--- src/rtl/arith_pkg.sv ---
// rtl/arith_pkg.sv - shared widths and divider state encoding for the arithmetic datapath
package arith_pkg;

  localparam int DW = 12;
  localparam int VW = 6;

  typedef enum logic [1:0] {
    IDLE = 2'd0,
    RUN  = 2'd1,
    DONE = 2'd2
  } div_state_e;

endpackage

--- src/rtl/seq_divider_if.sv ---
// rtl/seq_divider_if.sv - request/result bundle between a divider client and seq_divider
interface seq_divider_if #(
  parameter int DW = arith_pkg::DW,
  parameter int VW = arith_pkg::VW
);

  logic          start;
  logic [DW-1:0] dividend;
  logic [VW-1:0] divisor;
  logic          busy;
  logic          done;
  logic [DW-1:0] quotient;
  logic [VW-1:0] remainder;
  logic          div_by_zero;

  modport master (
    output start, dividend, divisor,
    input  busy, done, quotient, remainder, div_by_zero
  );

  modport slave (
    input  start, dividend, divisor,
    output busy, done, quotient, remainder, div_by_zero
  );

endinterface

--- src/rtl/div_step.sv ---
// rtl/div_step.sv - one combinational restoring-division step producing one quotient bit
module div_step #(
  parameter int VW = arith_pkg::VW
) (
  input  logic [VW-1:0] partial_rem,
  input  logic          next_bit,
  input  logic [VW-1:0] divisor,
  output logic [VW-1:0] new_rem,
  output logic          q_bit
);

  logic [VW:0] trial;
  logic [VW:0] diff;

  // One extra bit so the shifted-in remainder can exceed the divisor's range.
  assign trial   = {partial_rem, next_bit};
  assign diff    = trial - {1'b0, divisor};
  assign q_bit   = (trial >= {1'b0, divisor});
  assign new_rem = q_bit ? diff[VW-1:0] : trial[VW-1:0];

endmodule

--- src/rtl/seq_divider.sv ---
// rtl/seq_divider.sv - sequential restoring divider, one quotient bit per cycle, MSB first
module seq_divider
  import arith_pkg::*;
#(
  parameter int DW = arith_pkg::DW,
  parameter int VW = arith_pkg::VW
) (
  input  logic         clk,
  input  logic         rst_n,
  seq_divider_if.slave bus
);

  localparam int CW = (DW > 1) ? $clog2(DW) : 1;

  div_state_e    state_q, state_d;
  logic [CW-1:0] cnt_q;
  logic [DW-1:0] dvd_q;
  logic [VW-1:0] dvs_q;
  logic [VW-1:0] prem_q;
  logic [DW-1:0] quo_q;
  logic [VW-1:0] rem_q;
  logic          dbz_q;

  logic          accept;
  logic          zero_div;
  logic [VW-1:0] new_rem;
  logic          q_bit;

  assign accept   = bus.start && (state_q != RUN);
  assign zero_div = (bus.divisor == '0);

  div_step #(.VW(VW)) u_step (
    .partial_rem (prem_q),
    .next_bit    (dvd_q[DW-1]),
    .divisor     (dvs_q),
    .new_rem     (new_rem),
    .q_bit       (q_bit)
  );

  always_ff @(posedge clk or negedge rst_n) begin
    if (!rst_n) state_q <= IDLE;
    else        state_q <= state_d;
  end

  always_comb begin
    state_d = state_q;
    case (state_q)
      IDLE:    if (accept) state_d = zero_div ? DONE : RUN;
      RUN:     if (cnt_q == '0) state_d = DONE;
      DONE:    state_d = accept ? (zero_div ? DONE : RUN) : IDLE;
      default: state_d = IDLE;
    endcase
  end

  // dvd_q doubles as the quotient accumulator: operand bits leave at the top
  // while quotient bits enter at the bottom, so after DW steps it holds q.
  always_ff @(posedge clk or negedge rst_n) begin
    if (!rst_n) begin
      cnt_q  <= '0;
      dvd_q  <= '0;
      dvs_q  <= '0;
      prem_q <= '0;
      quo_q  <= '0;
      rem_q  <= '0;
      dbz_q  <= 1'b0;
    end else if (accept) begin
      cnt_q  <= CW'(DW - 1);
      dvd_q  <= bus.dividend;
      dvs_q  <= bus.divisor;
      prem_q <= '0;
      if (zero_div) begin
        quo_q <= '1;
        rem_q <= bus.dividend[VW-1:0];
        dbz_q <= 1'b1;
      end
    end else if (state_q == RUN) begin
      cnt_q  <= cnt_q - 1'b1;
      dvd_q  <= {dvd_q[DW-2:0], q_bit};
      prem_q <= new_rem;
      if (cnt_q == '0) begin
        quo_q <= {dvd_q[DW-2:0], q_bit};
        rem_q <= new_rem;
        dbz_q <= 1'b0;
      end
    end
  end

  assign bus.busy        = (state_q == RUN);
  assign bus.done        = (state_q == DONE);
  assign bus.quotient    = quo_q;
  assign bus.remainder   = rem_q;
  assign bus.div_by_zero = dbz_q;

endmodule

--- src/flat_wrapper.sv ---
// flat-port wrapper written by rule: the top's interface ports become plain ports
module seq_divider_flat import arith_pkg::*;
#(
  parameter int DW = arith_pkg::DW,
  parameter int VW = arith_pkg::VW
)
  (clk, rst_n, bus_start, bus_dividend, bus_divisor, bus_busy, bus_done, bus_quotient, bus_remainder, bus_div_by_zero);
  seq_divider_if #(.DW(DW), .VW(VW)) bus_i ();
  input  logic clk;
  input  logic rst_n;
  input wire logic [$bits(bus_i.start)-1:0] bus_start;
  input wire logic [$bits(bus_i.dividend)-1:0] bus_dividend;
  input wire logic [$bits(bus_i.divisor)-1:0] bus_divisor;
  output wire logic [$bits(bus_i.busy)-1:0] bus_busy;
  output wire logic [$bits(bus_i.done)-1:0] bus_done;
  output wire logic [$bits(bus_i.quotient)-1:0] bus_quotient;
  output wire logic [$bits(bus_i.remainder)-1:0] bus_remainder;
  output wire logic [$bits(bus_i.div_by_zero)-1:0] bus_div_by_zero;
  assign bus_i.start = bus_start;
  assign bus_i.dividend = bus_dividend;
  assign bus_i.divisor = bus_divisor;
  assign bus_busy = bus_i.busy;
  assign bus_done = bus_i.done;
  assign bus_quotient = bus_i.quotient;
  assign bus_remainder = bus_i.remainder;
  assign bus_div_by_zero = bus_i.div_by_zero;
  seq_divider #(.DW(DW), .VW(VW)) u_core (.clk(clk), .rst_n(rst_n), .bus(bus_i));
endmodule
--- config.mk ---
export PLATFORM = asap7
export DESIGN_NAME = seq_divider_flat
export DESIGN_NICKNAME = d
export VERILOG_FILES = /design/src/rtl/arith_pkg.sv /design/src/rtl/seq_divider_if.sv /design/src/rtl/div_step.sv /design/src/rtl/seq_divider.sv /design/src/flat_wrapper.sv
export SDC_FILE = /design/constraint.sdc
export NUM_CORES = 1
export LEC_CHECK = 0
export BUFFER_PORTS_ARGS = -buffer_cell BUFx2_ASAP7_75t_R
export CORE_UTILIZATION = 36
export CORNER = BC
export CTS_BUF_LIST = BUFx4_ASAP7_75t_R BUFx8_ASAP7_75t_R BUFx16f_ASAP7_75t_R
export CTS_CLUSTER_SIZE = 10
export DETAILED_ROUTE_END_ITERATION = 6
export HOLD_SLACK_MARGIN = 10.0
export SLEW_MARGIN = 5
export SYNTH_ARGS = -nofsm -noshare
export SYNTH_HDL_FRONTEND = slang
export SYNTH_SLANG_ARGS = --single-unit
--- constraint.sdc ---
# times in ps, capacitances in fF
create_clock -name clk -period 250 [get_ports clk]
set_input_delay 25 -clock clk [delete_from_list [all_inputs] [get_ports clk]]
set_output_delay 25 -clock clk [all_outputs]
set_load 10 [all_outputs]
Word-level counts from Yosys, hierarchy flattened --
Cells that the tools add are included.
Cells by class: $add $sub $neg 2, multiply operators 0, divide/modulo/power cells 0, magnitude comparators 1, equal/unequal tests 6, shift operators 0, mux-type cells 24, bitwise logic cells 0, reduce and logical (&&, ||, !) cells 8
Operators with widths (number):
- 12-bit two-way mux | 6
- 6-bit two-way mux | 7
- 2-bit two-way mux | 4
- 4-bit two-way mux | 2
- 7-bit by 6-bit >= comparator with 1-bit output | 1
- 6-bit zero test | 1
- 2-bit by 1-bit != test with 1-bit output (second input constant) | 3
- 2-bit case mux with 3 select lines | 1
- 6-bit subtractor | 1
- 4-bit zero test | 1
- 1-bit two-way mux | 4
- 2-bit nonzero test | 2
- 4-bit by 1-bit subtractor with 4-bit output (second input constant) | 1
- 3-bit AND reduction | 1
- 2-bit by 1-bit equality test with 1-bit output (second input constant) | 1
- 2-bit equality test (second input constant) | 1
- 2-bit zero test | 1
- 2-bit != test (second input constant) | 1
- 2-bit AND reduction | 1
- 1-bit logical AND | 1
Storage, ports and cells: bits in registers 49, bits in latches 0, bits in writable memories 0, memory bits (read-only) 0, output and inout bits 21, logic and storage cells 49, memories 0

Depth between registers and ports, before layout --
Gate-level depths: netlist (run 1).
depth in word-level cells 5, gate-level depth with buffers 8

By module --
Synthesis (run 1) repeated with hierarchy kept, for this count alone.
Second synthesis, totals: cell total of the unflattened synthesis 259, area, all modules 38.870 um^2
By module, submodules not included:
- seq_divider | times used 1, cells an instance 215, area each 34.001 um^2, sequential area each 18.575 um^2
- div_step | times used 1, cells an instance 44, area each 4.870 um^2, sequential area each 0.000 um^2

Worst setup path before layout (run 1) --
No wires, ideal clock.
path type register -> register, from reg u_core.dvs_q[0], to reg u_core.rem_q[4] (netlist: u_core.bus.remainder[4]), library setup time 14.7 ps, arrival 201.0 ps, required time 235.3 ps, slack 34.3 ps, stages on the path, launching flop included 9, path buffers 0, cell sequence DFFASRHQNx1 > INVx1 > AND2x2 > FAx1 > MAJx2 > MAJx2 > XNOR2x2 > AND3x1 > OA31x2
On the way: longest elaborated chain between the ends 5, elaborated cells between the ends (all ways) 6
Ends and longest elaborated chain:
- start: declaration | RTL line seq_divider.sv:18 | logic [VW-1:0] dvs_q;
- start signal: assignment | RTL line seq_divider.sv:69 | dvs_q <= bus.divisor;
- 6-bit subtractor or 7-bit by 6-bit >= comparator with 1-bit output (tied branches) | RTL line div_step.sv:17, div_step.sv:18
- 6-bit two-way mux * | RTL line div_step.sv:19 | assign new_rem = q_bit ? diff[VW-1:0] : trial[VW-1:0];
- 6-bit two-way mux * | RTL line seq_divider.sv:80 | if (cnt_q == '0) begin
- 6-bit two-way mux * | RTL line seq_divider.sv:76 | end else if (state_q == RUN) begin
- 6-bit two-way mux * | RTL line seq_divider.sv:66 | end else if (accept) begin
- end signal: assignment | RTL line seq_divider.sv:73 | rem_q <= bus.dividend[VW-1:0];
- end signal: assignment | RTL line seq_divider.sv:82 | rem_q <= new_rem;
- end: declaration | RTL line seq_divider.sv:21 | logic [VW-1:0] rem_q;
Mark *: on every way between the ends. The rest lies on a longest branch, timed or not. The select of a mux whose other input is x is not followed. A chain may end at the register's enable or synchronous reset.

Final worst setup path (run 1) --
from reg u_core.state_q[0], to out bus_busy
On the way: longest elaborated chain between the ends 1
Ends and longest elaborated chain:
- start: declaration | RTL line seq_divider.sv:15 | div_state_e state_q, state_d;
- start signal: assignment | RTL line seq_divider.sv:42 | else state_q <= state_d;
- 2-bit by 1-bit equality test with 1-bit output | RTL line seq_divider.sv:88 | assign bus.busy = (state_q == RUN);
- end: declaration | RTL line flat_wrapper.sv:14 | output wire logic [$bits(bus_i.busy)-1:0] bus_busy;
Every way passes these cells.

==> impl_metrics.py, run 1 <==
metrics = {
    "sta": {
        "skew_ps": 3.42,
        "finalSetupViolCount": 0,
        "rsz0062_at_grt": "false",
        "maxSlewHeadroom": 0.478,
        "finalHoldViolCount": 0,
        "finalCritPeriodShare": 0.938,
        "tightest_slew_ps": 167,
        "fin_tns_setup_ps": 0,
        "slew_violations": 0,
        "fin_crit_ps": 235,
        "fmax_ghz": 4.26,
    },
    "layout": {
        "fill_cells": 601,
        "antenna_cells": 0,
        "nets": 427,
        "ff_latch_area_um2": 18.6,
        "drive_gt1_frac": 0.356,
        "final_cell_mix": "BUFx2 (60), INVx1 (51), DFFASRHQNx1 (49), TIEHIx1 (49), NAND2x1 (23)",
        "multi_input_area_um2": 19.7,
        "area_delta_synth_final_pct": 21.5,
        "mostFrequentLayoutCell": "BUFx2",
    },
    "pwr": {
        "power.share.clock": 0.069,
        "finalPower_uw": 2210,
        "comb_power_share": 0.635,
        "p_switching_uw": 1010,
        "power_frac_seq": 0.296,
        "p_sw_frac": 0.456,
        "p_int_uw": 1200,
        "p_leak_uw": 0.0238,
        "p_per_area_nw_per_um2": 43400,
        "peakVddDrop_mv": 11.9,
    },
    "clocking": {
        "cts_setup_buffers": 0,
        "h-tree-depth": 2,
        "insertion_delay_ps": 44,
        "cts_tree": "built",
        "clk_pin_slew_ps": 21,
        "cts_buffers": 5,
        "clockBufferDepth": 2,
        "cts_sinks": 49,
        "cts-root-buf": "BUFx4",
    },
    "synth": {
        "synth_area_per_cell_um2": 0.141,
        "ys_types": 33,
        "synth.cell_area_um2": 41.9,
        "async_flop_share": 1.00,
        "synthCells": 297,
        "yosysWarnings": 1,
        "synth_ff_type": "DFFASRHQNx1",
        "ys_ff_latch": 49,
        "yosysSeqAreaShare": 0.443,
    },
    "placement": {
        "portBuffers": 41,
        "routabilityCongestion": 0.523,
        "dp_hpwl_um": 611,
    },
    "worst_setup_path": {
        "arrival_ps": 210,
        "worstSetupStartpointType": "flip-flop",
        "crit_type": "reg2out",
        "crit_slowest_cell": "DFFASRHQNx1",
        "worstPathCellList": "INVx1 > NAND2x1 > INVx2 > BUFx2",
        "slowest_delay_ps": 53,
        "cp.required_ps": 225,
        "end_kind": "output port",
        "crit_path_max_fanout": 11,
    },
    "routing": {
        "drc_errors": 0,
        "routed_wl_um": 839,
        "drt-m2-wl_um": 341,
        "ant_nets": 0,
        "first_pass_iters": 3,
        "via_count": 3131,
        "m4_length_um": 48,
        "wl_per_cell_um": 1.74,
        "routed_via_density": 6.48,
        "drt_iter0_markers": 105,
        "wl_m3_um": 417,
    },
    "global_route": {
        "overflow": 0,
        "grt_usage": 0.0635,
        "grt_max_degree": 50,
        "grt_pass1_wl_mm": 1.36,
        "grt_pass1_vias": 2890,
    },
    "die": {
        "pin_count": 42,
        "dieHeight_um": 12.8,
        "dieArea_um2": 163,
        "rows": 39,
        "die_w_um": 12.8,
        "core-area_um2": 113,
        "initial_core_util": 0.370,
    },
    "min_path": {
        "hold_class": "in2async",
    },
    "outcome": {
        "outcome": "complete, no violations",
    },
    "flow_run": {
        "cap_violations": 0,
    },
}
-- state kept, by name, summed over array words and instances (netlist names) --
register,count
u_core.dvd_q,12
u_core.dvs_q,6
u_core.bus.div_by_zero,1
u_core.cnt_q,4
u_core.prem_q,6
u_core.state_q,2
u_core.bus.remainder,6
u_core.bus.quotient,12
-- synth_stat cells, types with 5 or more instances --
cell type | number | share of area
INVx1 | 52 | 0.054
DFFASRHQNx1 | 49 | 0.44
NAND2x1 | 23 | 0.048
AO21x1 | 21 | 0.044
OA211x2 | 19 | 0.053
AO32x1 | 18 | 0.050
AND3x1 | 16 | 0.033
AOI21x1 | 14 | 0.039
AND2x2 | 12 | 0.025
BUFx2 | 12 | 0.021
OR2x2 | 7 | 0.015
OA21x2 | 6 | 0.015
OA31x2 | 6 | 0.031
XNOR2x2 | 6 | 0.023
OR3x1 | 5 | 0.010
-- per-stage QoR --
stage / area [um^2] / std cells / setup WS, ps / util / hold WS [ps]
floorplan: 44.0 / 345 / 34.3 / - / 8.10
CTS: 50.8 / 482 / 1.48 / 0.449 / 10.3
global route: 50.9 / 483 / 5.23 / 0.450 / 12.4
detailed placement: 48.8 / 457 / 28.0 / 0.431 / 41.5
finish: 50.9 / 483 / 15.4 / 0.450 / 7.38
global placement: 48.8 / 457 / 30.0 / 0.431 / 40.9
-- repair_timing --
action,4_1_cts,5_1_grt
hold endpoints to repair,17,1
hold buffers,18,1
endpoints found under the setup margin,0,1
resized for setup,0,1
-- layout make-up --
cell class	instances	share of cell area
Multi-Input combinational cell	178	0.386
Inverter	53	0.0461
Tap cell	78	0.0447
Tie cell	49	0.0421
Clock inverter	2	0.00344
Clock buffer	5	0.0100
Timing Repair Buffer	69	0.103
Sequential cell	49	0.365
-- layer usage --
metal | up-vias | GRT usage | share of wire
M4 | 30 | 0.0134 | 0.057
M3 | 122 | 0.125 | 0.50
M6 | 0 | 0 | 0
M2 | 1794 | 0.152 | 0.41
M7 | - | 0 | 0
M1 | 1185 | - | -
M5 | 0 | 0.0216 | 0.038
-- power groups by stage --
stage               Clock [uW]  Sequential, uW  Combinational (uW)
CTS                        156             655                1400
detailed placement           0             665                1400
global placement             0             663                1390
global route               163             666                1460
finish                     152             654                1400
floorplan                    0             638                1240
-- final timing paths --
check,from,endpoint,slack (ps),depth (start not counted)
max in group asynchronous,rst_n,u_core.bus.quotient[4],207,1
min reg2reg,u_core.dvd_q[5],u_core.dvd_q[6],42,1
max,u_core.state_q[0],bus_busy,15,4
min in group clk,bus_divisor[4],u_core.dvs_q[4],12,4
min,rst_n,u_core.bus.quotient[7],7,1
max reg2reg,u_core.state_q[0],u_core.bus.remainder[0],19,7
-- logic make-up after synthesis --
logic type / Yosys count / synth area share
flip-flops: 49 / 0.443
AND/OR/NAND/NOR: 73 / 0.155
AO/OA/AOI/OAI: 95 / 0.276
buffers and inverters: 69 / 0.0863
XOR/XNOR: 7 / 0.0268
other: 1 / 0.00104
adder cells (fa/ha/maj): 3 / 0.0111
-- worst max-delay path: cells and delay by family, from the launching register on --
kind,cells,cell delay (ps)
buffers and inverters,3,76
flip-flops,1,53
AND/OR/NAND/NOR,1,33
(Power assumes the default switching activity.)
==> run 2, diff against run 1 <==
--- a/config.mk
+++ b/config.mk
@@ -8,10 +8,11 @@
 export BUFFER_PORTS_ARGS = -buffer_cell BUFx2_ASAP7_75t_R
 export CORE_UTILIZATION = 36
 export CORNER = BC
-export CTS_BUF_LIST = BUFx4_ASAP7_75t_R BUFx8_ASAP7_75t_R BUFx16f_ASAP7_75t_R
+export CTS_BUF_LIST = BUFx8_ASAP7_75t_R
 export CTS_CLUSTER_SIZE = 10
 export DETAILED_ROUTE_END_ITERATION = 6
 export HOLD_SLACK_MARGIN = 10.0
+export MAX_ROUTING_LAYER = M5
 export SLEW_MARGIN = 5
 export SYNTH_ARGS = -nofsm -noshare
 export SYNTH_HDL_FRONTEND = slang
==> run 2 against run 1 <==
Power is 3.2% higher. Non-clock buffer count down 13. First-iteration DRC count shrank 13%. Wire length is 0.83% higher. Clock power is 48% higher. Critical path type unchanged. Largest power group unchanged.
==> impl_metrics.py, run 2 (same netlist as run 1, synthesis figures left out) <==
metrics = {
    "layout": {
        "fill_cells": 608,
        "nets": 414,
        "drive_gt1_frac": 0.336,
        "area_delta_synth_final_pct": 20.6,
        "antenna_cells": 0,
        "mostFrequentLayoutCell": "INVx1",
        "final_util": 0.446,
        "final_cell_mix": "INVx1 (51), DFFASRHQNx1 (49), TIEHIx1 (49), BUFx2 (47), NAND2x1 (23)",
    },
    "worst_setup_path": {
        "crit_end": "bus_busy",
        "crit_path_max_fanout": 11,
        "r2r-end": "u_core.bus.remainder[0]",
        "cp.required_ps": 225,
        "critPathLaunch": "u_core.state_q[0]",
        "arrival_ps": 203,
        "r2r-start": "u_core.state_q[0]",
        "worstPathCellList": "INVx1 > NAND2x1 > INVx2 > BUFx2",
        "cp_top_family": "buffers and inverters",
        "slowest_delay_ps": 52,
        "r2r_cells": 7,
        "end_kind": "output port",
        "r2r_slack_ps": 23,
        "cp_num_buf_inv": 3,
        "crit_type": "reg2out",
        "worstSetupStartpointType": "flip-flop",
        "crit_cells": 4,
        "crit_slowest_cell": "DFFASRHQNx1",
    },
    "global_route": {
        "grt_pass1_wl_mm": 1.37,
        "grt_pass1_vias": 2846,
        "overflow": 0,
        "grt_max_degree": 50,
        "grt_usage": 0.0829,
    },
    "routing": {
        "drc_errors": 0,
        "via_count": 3049,
        "ant_nets": 0,
        "routed_via_density": 6.47,
        "drt_iter0_markers": 91,
        "wl_per_cell_um": 1.80,
        "first_pass_iters": 3,
        "routed_wl_um": 846,
    },
    "pwr": {
        "p_leak_uw": 0.0238,
        "finalPower_uw": 2280,
        "p_per_area_nw_per_um2": 45100,
        "peakVddDrop_mv": 12.3,
    },
    "clocking": {
        "h-tree-depth": 2,
        "cts_tree": "built",
        "cts-root-buf": "BUFx8",
        "cts_buffers": 5,
        "clockBufferDepth": 2,
        "clk_pin_slew_ps": 16,
        "insertion_delay_ps": 39,
        "cts_setup_buffers": 0,
        "cts_sinks": 49,
    },
    "sta": {
        "rsz0062_at_grt": "false",
        "fin_tns_setup_ps": 0,
        "skew_ps": 3.29,
        "maxSlewHeadroom": 0.468,
        "tightest_slew_ps": 170,
        "fin_crit_ps": 228,
        "slew_violations": 0,
        "finalHoldViolCount": 0,
        "finalCritPeriodShare": 0.913,
        "fmax_ghz": 4.38,
        "finalSetupViolCount": 0,
        "fin_ws_ps": 21.7,
    },
    "die": {
        "pin_count": 42,
        "rows": 39,
        "initial_core_util": 0.370,
        "dieHeight_um": 12.8,
        "die_w_um": 12.8,
        "dieArea_um2": 163,
        "core-area_um2": 113,
    },
    "placement": {
        "dp_hpwl_um": 613,
        "pre_cts_ws_ps": 27.9,
        "routabilityCongestion": 0.560,
        "portBuffers": 41,
    },
    "outcome": {
        "outcome": "complete, no violations",
    },
    "flow_run": {
        "cap_violations": 0,
    },
    "min_path": {
        "hold_class": "in2async",
    },
}
==> run 2: cell count changes in the layout (fill, tap and decap cells not counted), sizes merged <==
cell / change
BUF: -12
==> run 2: stage by stage <==
step	instance area, um^2	instances	hold WS, ps
6_report	50.5	471	13.5
5_1_grt	50.5	471	13.0
4_1_cts	50.5	471	12.8
3_5_place_dp	48.8	457	41.5
3_3_place_gp	48.8	457	40.9
2_1_floorplan	44.0	345	8.10
==> run 2: report_power, final <==
part,internal (uW),switching (uW),total [uW]
registers,519,138,656
logic,627,771,1400
clock network,115,109,225
==> run 2: layout make-up <==
type | instances | area [um^2] | area share
clock buffers | 6 | 1.05 | 0.0208
inverters | 53 | 2.35 | 0.0465
clock inverters | 2 | 0.204 | 0.00404
flip-flops and latches | 49 | 18.6 | 0.368
tie cells | 49 | 2.14 | 0.0424
repair buffers | 56 | 4.27 | 0.0846
well taps | 78 | 2.27 | 0.0450
multi-input cells | 178 | 19.7 | 0.389
==> run 2: what timing repair did <==
| item | 4_1_cts | 5_1_grt |
|---|---|---|
| hold buffers | 6 | 0 |
| endpoints found under the hold margin | 6 | 0 |
| gates resized for setup | 0 | 1 |
| setup endpoints to repair | 0 | 1 |
==> run 2: layer usage <==
layer	global-route usage	share of wire	wire length [um]	vias up
M1	-	-	-	1160
M2	0.151	0.42	352	1727
M3	0.125	0.49	413	130
M6	-	0	0	0
M5	0.0231	0.038	32	0
M7	-	0	0	-
M4	0.0126	0.056	47	32
==> run 2: how the worst min path moves through the flow <==
stage	startpoint	to	slack, ps	cells past startpoint
2_1_floorplan	rst_n	u_core.bus.div_by_zero	8	0
3_3_place_gp	u_core.dvd_q[8]	u_core.dvd_q[9]	41	1
3_5_place_dp	u_core.dvd_q[8]	u_core.dvd_q[9]	41	1
4_1_cts	bus_dividend[11]	u_core.dvd_q[11]	13	4
5_1_grt	bus_divisor[5]	u_core.dvs_q[5]	13	3
6_report	rst_n	u_core.bus.quotient[7]	13	1
